File: config.mk
export PLATFORM = ihp-sg13g2
export DESIGN_NAME = fetch_prefetch_queue
export DESIGN_NICKNAME = d
export VERILOG_FILES = /design/src/rtl/proc16_pkg.sv /design/src/rtl/fetch_fifo.sv /design/src/rtl/fetch_prefetch_queue.sv
export SDC_FILE = /design/constraint.sdc
export NUM_CORES = 1
export LEC_CHECK = 0
export ABC_AREA = 0
export BUFFER_PORTS_ARGS = -buffer_cell sg13g2_buf_1
export CORE_MARGIN = 24
export CORE_UTILIZATION = 56
export CTS_CLUSTER_DIAMETER = 120
export CTS_CLUSTER_SIZE = 5
export DETAILED_ROUTE_END_ITERATION = 8
export PLACE_DENSITY = 0.79
export SETUP_SLACK_MARGIN = 0.05
export SLEW_MARGIN = 0
export SYNTH_ARGS = -nofsm -noshare
export SYNTH_HDL_FRONTEND = slang
export SYNTH_SLANG_ARGS = --single-unit
File: constraint.sdc
create_clock -name clk -period 2.8 [get_ports clk]
set_input_delay 0 -clock clk [delete_from_list [all_inputs] [get_ports clk]]
set_output_delay 0 -clock clk [all_outputs]
set_load 0.02 [all_outputs]
File: src/rtl/proc16_pkg.sv
// Shared proc16 definitions: datapath widths, NOP encoding and the fetch-queue entry layout.
package proc16_pkg;

  localparam int unsigned P16_ADDR_W  = 10;
  localparam int unsigned P16_INSTR_W = 16;

  localparam logic [P16_INSTR_W-1:0] P16_NOP = '0;

  typedef struct packed {
    logic [P16_ADDR_W-1:0]  pc;
    logic [P16_INSTR_W-1:0] instr;
  } fetch_entry_t;

endpackage

File: src/rtl/fetch_fifo.sv
// Synchronous FIFO for fetched instructions: wrapping pointers, separate occupancy counter,
// flush, and push+pop when full.
module fetch_fifo #(
  parameter int unsigned WIDTH = 26,
  parameter int unsigned DEPTH = 4
) (
  input  logic                       clk,
  input  logic                       reset,
  input  logic                       flush,
  input  logic                       push,
  input  logic                       pop,
  input  logic [WIDTH-1:0]           wdata,
  output logic [WIDTH-1:0]           rdata,
  output logic [$clog2(DEPTH):0]     count,
  output logic                       full,
  output logic                       empty
);

  localparam int unsigned PW = $clog2(DEPTH);

  logic [WIDTH-1:0] r_mem [DEPTH];
  logic [PW-1:0]    r_wptr;
  logic [PW-1:0]    r_rptr;
  logic [PW:0]      r_count;
  logic             w_wr;
  logic             w_rd;

  always_comb begin
    full  = (r_count == (PW+1)'(DEPTH));
    empty = (r_count == '0);
    w_rd  = pop & ~empty;
    // A full FIFO still accepts a write when the head leaves in the same cycle.
    w_wr  = push & (~full | w_rd);
    rdata = r_mem[r_rptr];
    count = r_count;
  end

  always_ff @(posedge clk) begin
    if (reset | flush) begin
      r_wptr  <= '0;
      r_rptr  <= '0;
      r_count <= '0;
    end else begin
      if (w_wr) r_wptr <= r_wptr + 1'b1;
      if (w_rd) r_rptr <= r_rptr + 1'b1;
      case ({w_wr, w_rd})
        2'b10:   r_count <= r_count + 1'b1;
        2'b01:   r_count <= r_count - 1'b1;
        default: r_count <= r_count;
      endcase
    end
  end

  always_ff @(posedge clk) begin
    if (w_wr && !reset && !flush) r_mem[r_wptr] <= wdata;
  end

  a_count_bound: assert property (@(posedge clk) disable iff (reset)
    r_count <= (PW+1)'(DEPTH));
  a_no_overflow: assert property (@(posedge clk) disable iff (reset || flush)
    !(push && full && !pop));

endmodule

File: src/rtl/fetch_prefetch_queue.sv
// Instruction-fetch prefetch queue: credit-based issue to a 1-cycle instruction memory, PC-tagged
// FIFO to decode, branch flush. Define FETCH_BYPASS_EN to forward returning data when the FIFO is empty.
module fetch_prefetch_queue
  import proc16_pkg::*;
#(
  parameter int unsigned ADDR_W  = P16_ADDR_W,
  parameter int unsigned INSTR_W = P16_INSTR_W,
  parameter int unsigned DEPTH   = 4
) (
  input  logic               clk,
  input  logic               reset,
  input  logic [ADDR_W-1:0]  pc_addr,
  input  logic               branch,
  output logic               pc_stall,
  output logic               imem_req,
  output logic [ADDR_W-1:0]  imem_addr,
  input  logic [INSTR_W-1:0] imem_rdata,
  output logic               id_valid,
  output logic [INSTR_W-1:0] id_instr,
  output logic [ADDR_W-1:0]  id_pc,
  input  logic               id_ready
);

  localparam int unsigned CW = $clog2(DEPTH) + 1;
  localparam int unsigned EW = ADDR_W + INSTR_W;

  logic              r_inflight;
  logic [ADDR_W-1:0] r_inflight_pc;

  logic [EW-1:0]     w_head;
  logic [EW-1:0]     w_resp;
  logic [CW-1:0]     w_count;
  logic [CW:0]       w_used;
  logic              w_full;
  logic              w_empty;
  logic              w_resp_ok;
  logic              w_bypass;
  logic              w_xfer;
  logic              w_push;
  logic              w_pop;
  logic              w_credit;

  always_comb begin
    w_resp    = {r_inflight_pc, imem_rdata};
    // A branch in this cycle kills the response returning now.
    w_resp_ok = r_inflight & ~branch & ~reset;
`ifdef FETCH_BYPASS_EN
    w_bypass  = w_empty & w_resp_ok;
`else
    w_bypass  = 1'b0;
`endif
    id_valid  = ~reset & (~w_empty | w_bypass);
    {id_pc, id_instr} = '0;
    if (id_valid) {id_pc, id_instr} = w_bypass ? w_resp : w_head;
    w_xfer    = id_valid & id_ready;
    w_pop     = w_xfer & ~w_empty;
    w_push    = w_resp_ok & ~(w_bypass & id_ready);
    w_used    = {1'b0, w_count} + {{CW{1'b0}}, r_inflight};
    w_credit  = w_used < (CW+1)'(DEPTH);
    imem_req  = ~reset & ~branch & (w_credit | w_xfer);
    pc_stall  = ~imem_req;
    imem_addr = pc_addr;
  end

  always_ff @(posedge clk) begin
    if (reset) begin
      r_inflight    <= 1'b0;
      r_inflight_pc <= '0;
    end else begin
      r_inflight    <= imem_req;
      r_inflight_pc <= pc_addr;
    end
  end

  fetch_fifo #(
    .WIDTH (EW),
    .DEPTH (DEPTH)
  ) u_fifo (
    .clk   (clk),
    .reset (reset),
    .flush (branch),
    .push  (w_push),
    .pop   (w_pop),
    .wdata (w_resp),
    .rdata (w_head),
    .count (w_count),
    .full  (w_full),
    .empty (w_empty)
  );

endmodule

==> tab_implementation.tex, run 1 <==
\begin{tabular}{lr}
\hline
Metric & Value \\
\hline
\multicolumn{2}{l}{\textbf{Placement}} \\
\quad Pre-CTS setup slack & 1.213 ns \\
\quad Weighted congestion reported at the end of routability-driven placement & 0.5284 \\
\quad Placed cells & 569 \\
\quad Number of port buffers & 68 \\
\quad Cell area after placement & 11450 sq um \\
\quad Final HPWL DP & 12.62 mm \\
\multicolumn{2}{l}{\textbf{Power}} \\
\quad Sw Share & 0.1552 \\
\quad Peak supply drop & 3.823 mV \\
\quad Register share of total power & 0.616 \\
\quad Total power draw & 4.203 mW \\
\quad Fraction of power consumed by the clock network & 0.327 \\
\quad Cell-internal power & 3.550 mW \\
\quad Cell Pwr Density & 327.1 nW/um\^{}2 \\
\quad Leakage & 418.5 nW \\
\quad P\_sw & 652.1 uW \\
\quad Proportion of power drawn by combinational gates & 0.057 \\
\multicolumn{2}{l}{\textbf{Detailed routing}} \\
\quad Avg Vias per Cell & 5.472 \\
\quad Total vias in the final route & 3579 \\
\quad Metal3 Wirelength & 7.921 mm \\
\quad Metal2 WL & 9.609 mm \\
\quad Post-route DRC & 0 \\
\quad Wire length per cell & 26.95 microns \\
\quad Initial DRC count & 133 \\
\quad Top routing layer in use & Metal4 \\
\quad Total length of routed Metal4 wires & 96 microns \\
\quad DRT antenna net count & 0 \\
\quad Iteration count of the initial detailed-routing pass & 4 \\
\quad Total length of routed wires & 17.63 mm \\
\multicolumn{2}{l}{\textbf{Finish}} \\
\quad Finished Layout Cells & 654 \\
\quad Layout Cell Area excl Fill & 12850 sq um \\
\quad Synth-to-layout area growth & 21.83\% \\
\quad Final-layout fill cell count & 748 \\
\quad Share of layout cells above drive strength 1 & 0.08563 \\
\quad Fin nets & 682 \\
\quad Final cell utilization of the core & 0.7100 \\
\quad Antenna fix cells & 0 \\
\multicolumn{2}{l}{\textbf{CTS}} \\
\quad \# resized after CTS & 0 \\
\quad H-tree level count & 5 \\
\quad Buffers inserted during post-CTS setup optimization & 0 \\
\quad Number of buffers between clock root and the deepest sink & 3 \\
\quad Sinks on the clock net & 124 \\
\quad Hold-fix buffers, CTS & 32 \\
\quad Root buf cell & buf\_4 \\
\quad Number of clock buffers inserted by TritonCTS & 49 \\
\quad Clk slew on worst S/H paths & 0.04 ns \\
\quad Source-to-sink clock delay at the later pin of the worst-skew pair & 0.42 ns \\
\quad CTS tree & done \\
\multicolumn{2}{l}{\textbf{Floorplan}} \\
\quad Core area & 18100 sq um \\
\quad Number of top-level pins & 69 \\
\quad Total die area & 34310 sq um \\
\quad Initial cell density of the core & 0.5828 \\
\quad Core Rows & 35 \\
\quad Chip height & 185.2 microns \\
\quad Number of well-tap cells placed & 0 \\
\quad Die W & 185.2 microns \\
\multicolumn{2}{l}{\textbf{Status}} \\
\quad Violations in the final reports & fanout limit \\
\quad Result of the run & complete, but fails checks \\
\multicolumn{2}{l}{\textbf{Global routing}} \\
\quad Vias in the first global route & 4056 \\
\quad Global-route total usage across every layer & 0.07223 \\
\quad Antenna violations before repair & 0 \\
\quad Largest net degree at the start of global routing & 17 \\
\quad Wire length of the first global-routing pass & 27.59 mm \\
\quad GRT Residual Overflow & 0 \\
\multicolumn{2}{l}{\textbf{Hold path}} \\
\quad Hold-critical path endpoint & r\_inflight\_pc[2] \\
\quad Number of cells on the worst hold path & 3 \\
\quad Hold Path Origin & pc\_addr[2] \\
\quad Class of the most critical hold timing path & in -> reg \\
\multicolumn{2}{l}{\textbf{Worst setup path}} \\
\quad Arrival time worst endpoint & 1.94 ns \\
\quad Required time worst endpoint & 2.80 ns \\
\quad Worst Path Max Fanout & 8 \\
\quad Setup crit end kind & primary output \\
\quad Worst Reg-to-Reg Cells & 5 \\
\quad Launching point of the worst reg2reg path & r\_inflight \\
\quad Worst Setup Start Kind & flop \\
\quad Critical path class & reg -> out \\
\quad Worst setup slack for register-to-register paths & 1.23 ns \\
\quad Critical register-to-register path endpoint & u\_fifo.r\_mem[2][10] \\
\multicolumn{2}{l}{\textbf{Timing}} \\
\quad Maximum achievable frequency & 515.0 MHz \\
\quad Worst Hold Margin & 0.1010 ns \\
\quad Rel. slew slack & 0.8241 \\
\quad Setup ws final & 0.8582 ns \\
\quad Crit share post-route & 0.6935 \\
\quad Final worst path period need & 1.942 ns \\
\quad Final count of negative-setup-slack endpoints & 0 \\
\quad Total Negative Setup Slacks & 0 ns \\
\quad Max-fanout violation count & 1 \\
\quad Final hold violations & 0 \\
\quad Slew at the pin with the worst max-slew slack & 0.4409 ns \\
\quad RSZ-0062 raised after global routing & no \\
\quad Post-route clock skew & 0.006571 ns \\
\quad Number of max-slew violations in the final report & 0 \\
\multicolumn{2}{l}{\textbf{Yosys}} \\
\quad Mean cell area of the mapped netlist & 27.18 sq um \\
\quad Most numerous cell in the Yosys netlist & dfrbpq\_1 \\
\quad YS warnings & 1 \\
\quad Most frequent cells after synthesis & dfrbpq\_1 (124), mux2\_1 (104), and2\_1 (27) \\
\quad Synth Instances & 388 \\
\quad Synthesis-stage register bit count & 124 \\
\quad Netlist area before placement & 10550 sq um \\
\quad Post-synth top flop & dfrbpq\_1 \\
\quad Number of different library cells in the post-synthesis netlist & 33 \\
\quad Sequential fraction of the synthesis area & 0.5760 \\
\quad Largest area contributor in the netlist & dfrbpq\_1 \\
\quad Dominant cells by area after synthesis & dfrbpq\_1 (58\%), mux2\_1 (18\%), mux4\_1 (9.4\%) \\
\quad Yosys top cell area share & 0.5760 \\
\multicolumn{2}{l}{\textbf{Job}} \\
\quad Max-cap violation count & 0 \\
\hline
\end{tabular}
==> layer usage <==
layer / vias up / track usage
Metal4: 0 / 0.0001321
Metal2: 1657 / 0.1784
Metal5: - / 0
Metal1: 1906 / -
Metal3: 16 / 0.1169
==> how the worst max path moves through the flow <==
stage               startpoint                   to  slack (ns)  cells past startpoint
4_1_cts        u_fifo.count[0]          id_instr[6]        0.84                      7
3_5_place_dp   u_fifo.count[2]   u_fifo.r_mem[0][8]        1.21                      7
3_3_place_gp        r_inflight   u_fifo.r_mem[2][2]        1.23                      5
6_report       u_fifo.count[0]          id_instr[6]        0.86                      7
5_1_grt        u_fifo.count[0]         id_instr[13]        0.61                      7
2_1_floorplan  u_fifo.count[0]  u_fifo.r_mem[2][16]        1.77                      7
==> sequential cells by signal, summed over array words and instances (netlist names), named ones only <==
name and cells:
u_fifo.r_wptr 2, r_inflight 1, u_fifo.r_mem 104, u_fifo.r_rptr 2
r_inflight_pc 10, u_fifo.count 3
==> worst max-delay path, cell delays in order (launching register included) <==
cell,delay (ns)
dfrbpq_1,0.21
buf_1,0.15
nor3_1,0.09
nor2_1,0.36
buf_1,0.25
buf_1,0.19
and2_1,0.12
buf_1,0.13
==> cell type report <==
cell class | count | area (sq um) | share of cell area
Multi-Input combinational cell | 221 | 3754 | 0.2921
Clock buffer | 49 | 856.4 | 0.06665
Timing Repair Buffer | 128 | 1219 | 0.09489
Tie cell | 124 | 899.9 | 0.07004
Clock inverter | 4 | 21.77 | 0.001694
Sequential cell | 124 | 6075 | 0.4727
Inverter | 4 | 23.59 | 0.001836
==> power by group through the flow <==
| stage | sequential (mW) | clock, mW | combinational [mW] |
|---|---|---|---|
| after CTS | 2.59 | 1.39 | 0.237 |
| after global routing | 2.60 | 1.49 | 0.261 |
| final | 2.59 | 1.37 | 0.239 |
| after detailed placement | 2.62 | 0 | 0.207 |
| after global placement | 2.61 | 0 | 0.203 |
| after floorplan | 2.60 | 0 | 0.177 |
==> cells in the final DEF, fill, tap and decap left out, types with 7 or more instances in the layout <==
cell	n
nor2b_1	10
mux2_1	104
a21oi_1	8
buf_1	96
inv_1	7
nor2_1	10
tiehi	124
and2_1	27
dlygate4sd3_1	32
buf_4	33
dfrbpq_1	124
buf_8	16
mux4_1	26
==> cells by family after synthesis <==
group / Yosys count / share of synthesized area
flip-flops: 124 / 0.5760
AND/OR/NAND/NOR: 73 / 0.06485
AO/OA/AOI/OAI: 15 / 0.01411
buffers and inverters: 42 / 0.06744
other: 1 / 0.0006881
multiplexers: 130 / 0.2728
XOR/XNOR: 3 / 0.004129
Power figures use the tool's default switching activity.
==> run 2, diff against run 1 <==
clock period = 1.8 ns   (was 2.8 ns; I/O delays follow)
==> tab_implementation.tex, run 2 (synthesized netlist as in run 1, its figures left out) <==
\begin{tabular}{lr}
\hline
Metric & Value \\
\hline
\multicolumn{2}{l}{\textbf{Hold path}} \\
\quad Class of the most critical hold timing path & in -> reg \\
\quad Hold Path Origin & pc\_addr[8] \\
\quad Hold-critical path endpoint & r\_inflight\_pc[8] \\
\quad Number of cells on the worst hold path & 3 \\
\multicolumn{2}{l}{\textbf{Worst setup path}} \\
\quad Critical path class & reg -> out \\
\quad Worst Reg-to-Reg Cells & 6 \\
\quad Worst Path Max Fanout & 8 \\
\quad Setup crit end kind & primary output \\
\quad Launching point of the worst reg2reg path & u\_fifo.count[2] \\
\quad Worst Setup Start Kind & flop \\
\quad Required time worst endpoint & 1.80 ns \\
\quad Arrival time worst endpoint & 1.61 ns \\
\quad Worst setup slack for register-to-register paths & 0.38 ns \\
\quad Critical register-to-register path endpoint & u\_fifo.r\_mem[1][10] \\
\multicolumn{2}{l}{\textbf{Floorplan}} \\
\quad Chip height & 185.2 microns \\
\quad Number of top-level pins & 69 \\
\quad Number of well-tap cells placed & 0 \\
\quad Core Rows & 35 \\
\quad Die W & 185.2 microns \\
\quad Initial cell density of the core & 0.5828 \\
\quad Total die area & 34310 sq um \\
\quad Core area & 18100 sq um \\
\multicolumn{2}{l}{\textbf{Placement}} \\
\quad Number of port buffers & 68 \\
\quad Weighted congestion reported at the end of routability-driven placement & 0.5267 \\
\quad Final HPWL DP & 12.67 mm \\
\quad Pre-CTS setup slack & 0.4084 ns \\
\multicolumn{2}{l}{\textbf{Power}} \\
\quad P\_sw & 993.9 uW \\
\quad Register share of total power & 0.618 \\
\quad Peak supply drop & 7.838 mV \\
\quad Cell Pwr Density & 504.0 nW/um\^{}2 \\
\quad Sw Share & 0.1525 \\
\quad Total power draw & 6.517 mW \\
\quad Cell-internal power & 5.523 mW \\
\quad Fraction of power consumed by the clock network & 0.325 \\
\quad Leakage & 418.0 nW \\
\quad Proportion of power drawn by combinational gates & 0.057 \\
\multicolumn{2}{l}{\textbf{CTS}} \\
\quad CTS tree & done \\
\quad Buffers inserted during post-CTS setup optimization & 0 \\
\quad Source-to-sink clock delay at the later pin of the worst-skew pair & 0.42 ns \\
\quad Root buf cell & buf\_4 \\
\quad H-tree level count & 5 \\
\quad Number of clock buffers inserted by TritonCTS & 49 \\
\quad Clk slew on worst S/H paths & 0.03 ns \\
\quad Sinks on the clock net & 124 \\
\quad Number of buffers between clock root and the deepest sink & 3 \\
\multicolumn{2}{l}{\textbf{Timing}} \\
\quad Post-route clock skew & 0.007216 ns \\
\quad Number of max-slew violations in the final report & 0 \\
\quad Setup ws final & 0.1894 ns \\
\quad Maximum achievable frequency & 620.9 MHz \\
\quad RSZ-0062 raised after global routing & yes \\
\quad Max-fanout violation count & 1 \\
\quad Final worst path period need & 1.611 ns \\
\quad Crit share post-route & 0.8948 \\
\quad Final count of negative-setup-slack endpoints & 0 \\
\quad Final hold violations & 0 \\
\quad Total Negative Setup Slacks & 0 ns \\
\quad Rel. slew slack & 0.8526 \\
\quad Slew at the pin with the worst max-slew slack & 0.3697 ns \\
\multicolumn{2}{l}{\textbf{Detailed routing}} \\
\quad Total length of routed wires & 17.57 mm \\
\quad Metal2 WL & 9.856 mm \\
\quad Top routing layer in use & Metal4 \\
\quad Metal3 Wirelength & 7.599 mm \\
\quad Initial DRC count & 126 \\
\quad DRT antenna net count & 0 \\
\quad Total vias in the final route & 3578 \\
\quad Total length of routed Metal4 wires & 115 microns \\
\quad Wire length per cell & 26.74 microns \\
\quad Post-route DRC & 0 \\
\quad Iteration count of the initial detailed-routing pass & 4 \\
\quad Avg Vias per Cell & 5.446 \\
\multicolumn{2}{l}{\textbf{Finish}} \\
\quad Fin nets & 685 \\
\quad Synth-to-layout area growth & 22.60\% \\
\quad Share of layout cells above drive strength 1 & 0.09741 \\
\quad Leading cell types in the layout, fill and taps excluded & dfrbpq\_1 (124), tiehi (124), mux2\_1 (104) \\
\quad Antenna fix cells & 0 \\
\quad Biggest register & u\_fifo.r\_mem \\
\quad Number of flip-flops under the largest register name & 104 \\
\multicolumn{2}{l}{\textbf{Status}} \\
\quad Result of the run & complete, but fails checks \\
\quad Violations in the final reports & fanout limit \\
\multicolumn{2}{l}{\textbf{Global routing}} \\
\quad Global-route total usage across every layer & 0.07145 \\
\quad Largest net degree at the start of global routing & 17 \\
\quad Antenna violations before repair & 0 \\
\quad Wire length of the first global-routing pass & 27.47 mm \\
\quad GRT Residual Overflow & 0 \\
\quad Vias in the first global route & 3901 \\
\multicolumn{2}{l}{\textbf{Job}} \\
\quad Max-cap violation count & 0 \\
\hline
\end{tabular}
## run 2: cell types whose count changed in the layout (fill, tap and decap cells not counted)
cell,before,now
buf_1,96,92
buf_2,0,3
buf_4,33,35
buf_8,16,18
nor3_1,4,3
nor3_2,1,2
## run 2: layout make-up
| type | count | area [sq um] |
|---|---|---|
| Tie cell | 124 | 899.9 |
| Timing Repair Buffer | 131 | 1294 |
| Clock buffer | 49 | 856.4 |
| Inverter | 4 | 23.59 |
| Clock inverter | 4 | 21.77 |
| Multi-Input combinational cell | 221 | 3761 |
| Sequential cell | 124 | 6075 |
| Fill cell | 731 | 5167 |
## run 2: what timing repair did
action	CTS	global route
endpoints found under the setup margin	0	15
gates resized for setup	0	3
endpoints found under the hold margin	80	0
hold buffers	32	0
## run 2: worst max-delay path by stage
stage                               end  slack [ns]  cells after the start
floorplan           u_fifo.r_mem[2][16]        0.77                      7
global placement     u_fifo.r_mem[1][5]        0.44                      6
detailed placement  u_fifo.r_mem[1][10]        0.41                      6
CTS                        id_instr[11]        0.06                      7
global route                id_instr[8]        0.05                      7
finish                         id_pc[1]        0.19                      5
## run 2: layer usage
layer   track usage  up-vias
Metal5            0        -
Metal1            -     1914
Metal3       0.1115       33
Metal4            0        0
Metal2       0.1820     1631
## run 2: through the flow
stage / util / hold WS (ns) / instances / cell area (sq um)
CTS: 0.7139 / 0.08669 / 657 / 12920
floorplan: - / 0.09013 / 511 / 11440
detailed placement: 0.6365 / 0.1600 / 572 / 11520
global route: 0.7145 / 0.07937 / 657 / 12930
global placement: 0.6365 / 0.1569 / 572 / 11520
finish: 0.7145 / 0.1040 / 657 / 12930
## run 2: critical path, stage by stage (launching register included)
cell and delay [ns]:
dfrbpq_1 0.41, buf_8 0.20, buf_4 0.14, mux4_1 0.23
and2_1 0.08, buf_1 0.12
## run 2: power by group through the flow
stage	Clock (mW)	Sequential (mW)	Combinational (mW)
floorplan	0	4.04	0.276
global placement	0	4.06	0.318
detailed placement	0	4.06	0.325
CTS	2.13	4.03	0.372
global route	2.28	4.04	0.408
finish	2.12	4.03	0.375
==> run 3, diff against run 2 <==
PLACE_DENSITY = unset   (was 0.79)
PLACE_DENSITY_LB_ADDON = 0.1   (was unset)
==> tab_implementation.tex, run 3 (synthesized netlist as in run 1, its figures left out) <==
\begin{tabular}{lr}
\hline
Metric & Value \\
\hline
\multicolumn{2}{l}{\textbf{Power}} \\
\quad Total power draw & 6.492 mW \\
\quad Cell Pwr Density & 502.9 nW/um\^{}2 \\
\quad Leakage & 414.1 nW \\
\quad Peak supply drop & 5.604 mV \\
\multicolumn{2}{l}{\textbf{Floorplan}} \\
\quad Chip height & 185.2 microns \\
\quad Number of well-tap cells placed & 0 \\
\quad Number of top-level pins & 69 \\
\quad Initial cell density of the core & 0.5828 \\
\quad Core Rows & 35 \\
\quad Total die area & 34310 sq um \\
\quad Core area & 18100 sq um \\
\quad Die W & 185.2 microns \\
\multicolumn{2}{l}{\textbf{Worst setup path}} \\
\quad Worst Path Max Fanout & 7 \\
\quad Worst Setup Start Kind & flop \\
\quad Arrival time worst endpoint & 1.62 ns \\
\quad Critical path class & reg -> out \\
\quad Setup crit end kind & primary output \\
\quad Required time worst endpoint & 1.80 ns \\
\multicolumn{2}{l}{\textbf{Finish}} \\
\quad Antenna fix cells & 0 \\
\quad Reg area & 6075 sq um \\
\quad Number of flip-flops under the largest register name & 104 \\
\quad Synth-to-layout area growth & 22.38\% \\
\quad Final-layout fill cell count & 754 \\
\quad Share of layout cells above drive strength 1 & 0.09712 \\
\quad Leading cell types in the layout, fill and taps excluded & dfrbpq\_1 (124), tiehi (124), mux2\_1 (104) \\
\quad Fin nets & 687 \\
\quad Biggest register & u\_fifo.r\_mem \\
\quad Area of combinational cells with multiple inputs & 3758 sq um \\
\quad Layout Cell Area excl Fill & 12910 sq um \\
\quad Finished Layout Cells & 659 \\
\multicolumn{2}{l}{\textbf{Detailed routing}} \\
\quad Wire length per cell & 25.25 microns \\
\quad DRT antenna net count & 0 \\
\quad Total vias in the final route & 3496 \\
\quad Avg Vias per Cell & 5.305 \\
\quad Initial DRC count & 170 \\
\quad Total length of routed wires & 16.64 mm \\
\quad Post-route DRC & 0 \\
\quad Iteration count of the initial detailed-routing pass & 4 \\
\multicolumn{2}{l}{\textbf{Global routing}} \\
\quad GRT Residual Overflow & 0 \\
\quad Vias in the first global route & 3899 \\
\quad Antenna violations before repair & 0 \\
\quad Largest net degree at the start of global routing & 17 \\
\quad Wire length of the first global-routing pass & 26.22 mm \\
\quad Global-route total usage across every layer & 0.06755 \\
\multicolumn{2}{l}{\textbf{CTS}} \\
\quad Root buf cell & buf\_4 \\
\quad Sinks on the clock net & 124 \\
\quad Clk slew on worst S/H paths & 0.03 ns \\
\quad CTS tree & done \\
\quad Number of clock buffers inserted by TritonCTS & 49 \\
\quad Number of buffers between clock root and the deepest sink & 3 \\
\quad Source-to-sink clock delay at the later pin of the worst-skew pair & 0.42 ns \\
\quad H-tree level count & 5 \\
\multicolumn{2}{l}{\textbf{Placement}} \\
\quad Cell area after placement & 11490 sq um \\
\quad Placed cells & 573 \\
\quad Number of port buffers & 68 \\
\quad Final HPWL DP & 12.23 mm \\
\quad Weighted congestion reported at the end of routability-driven placement & 0.5230 \\
\multicolumn{2}{l}{\textbf{Timing}} \\
\quad Final hold violations & 0 \\
\quad Post-route clock skew & 0.006320 ns \\
\quad Number of max-slew violations in the final report & 0 \\
\quad Total Negative Setup Slacks & 0 ns \\
\quad Final count of negative-setup-slack endpoints & 0 \\
\quad Maximum achievable frequency & 619.1 MHz \\
\quad Slew at the pin with the worst max-slew slack & 0.3103 ns \\
\quad Final worst path period need & 1.615 ns \\
\quad RSZ-0062 raised after global routing & no \\
\quad Worst Hold Margin & 0.007807 ns \\
\quad Rel. slew slack & 0.8763 \\
\quad Max-fanout violation count & 1 \\
\quad Crit share post-route & 0.8973 \\
\multicolumn{2}{l}{\textbf{Job}} \\
\quad Max-cap violation count & 0 \\
\multicolumn{2}{l}{\textbf{Status}} \\
\quad Result of the run & complete, but fails checks \\
\quad Violations in the final reports & fanout limit \\
\multicolumn{2}{l}{\textbf{Hold path}} \\
\quad Class of the most critical hold timing path & in -> reg \\
\hline
\end{tabular}
-- run 3: cell types whose count changed in the layout (fill, tap and decap cells not counted) --
cell           delta
nor3_2            -1
buf_2             +3
nor2_2            +1
nor3_1            +1
dlygate4sd3_1     -1
nor2_1            -1
buf_8             -1
buf_1             +3
buf_4             -2
-- run 3: where the power goes --
part	switching (mW)	internal (mW)	total, mW
sequential	0.0654	3.96	4.02
clock	0.776	1.32	2.10
combinational	0.128	0.239	0.367
total	0.969	5.52	6.49
-- run 3: worst paths after layout --
kind,from,end,slack (ns),depth (start not counted)
min,reset,u_fifo.r_wptr[0],0.008,3
max reg2reg,u_fifo.count[2],u_fifo.r_mem[1][9],0.43,6
max,flop,id_pc[8],0.18,4
min reg2reg,u_fifo.r_mem[0][6],u_fifo.r_mem[0][6],0.32,1
-- run 3: metrics by stage --
| step | setup slack [ns] | util |
|---|---|---|
| 6_report | 0.1849 | 0.7132 |
| 5_1_grt | 0.08035 | 0.7132 |
| 4_1_cts | 0.1614 | 0.7115 |
| 3_5_place_dp | 0.3946 | 0.6348 |
| 3_3_place_gp | 0.4022 | 0.6348 |
| 2_1_floorplan | 0.7719 | - |
-- run 3: area by class of cell --
cell class / count / area share
flip-flops and latches: 124 / 0.4706
multi-input cells: 221 / 0.2911
repair buffers: 133 / 0.09868
tie cells: 124 / 0.06972
clock buffers: 49 / 0.06635
inverters: 4 / 0.001827
clock inverters: 4 / 0.001687
-- run 3: repair_timing --
item	in CTS	in global routing
hold endpoints to repair	80	0
pin swaps	0	1
resized for setup	1	0
setup buffers	0	2
hold buffers	31	0
endpoints found under the setup margin	22	1
-- run 3: routing by layer --
layer,vias to the layer above,wire (microns),GRT usage
Metal5,-,0,0
Metal4,0,168,0
Metal3,32,7466,0.1106
Metal2,1541,9005,0.1652
Metal1,1923,-,-
-- run 3: worst max-delay path: stages, from the launching register on --
cell,delay [ns]
dfrbpq_1,0.35
buf_1,0.33
mux4_1,0.31
and2_1,0.08
buf_1,0.12
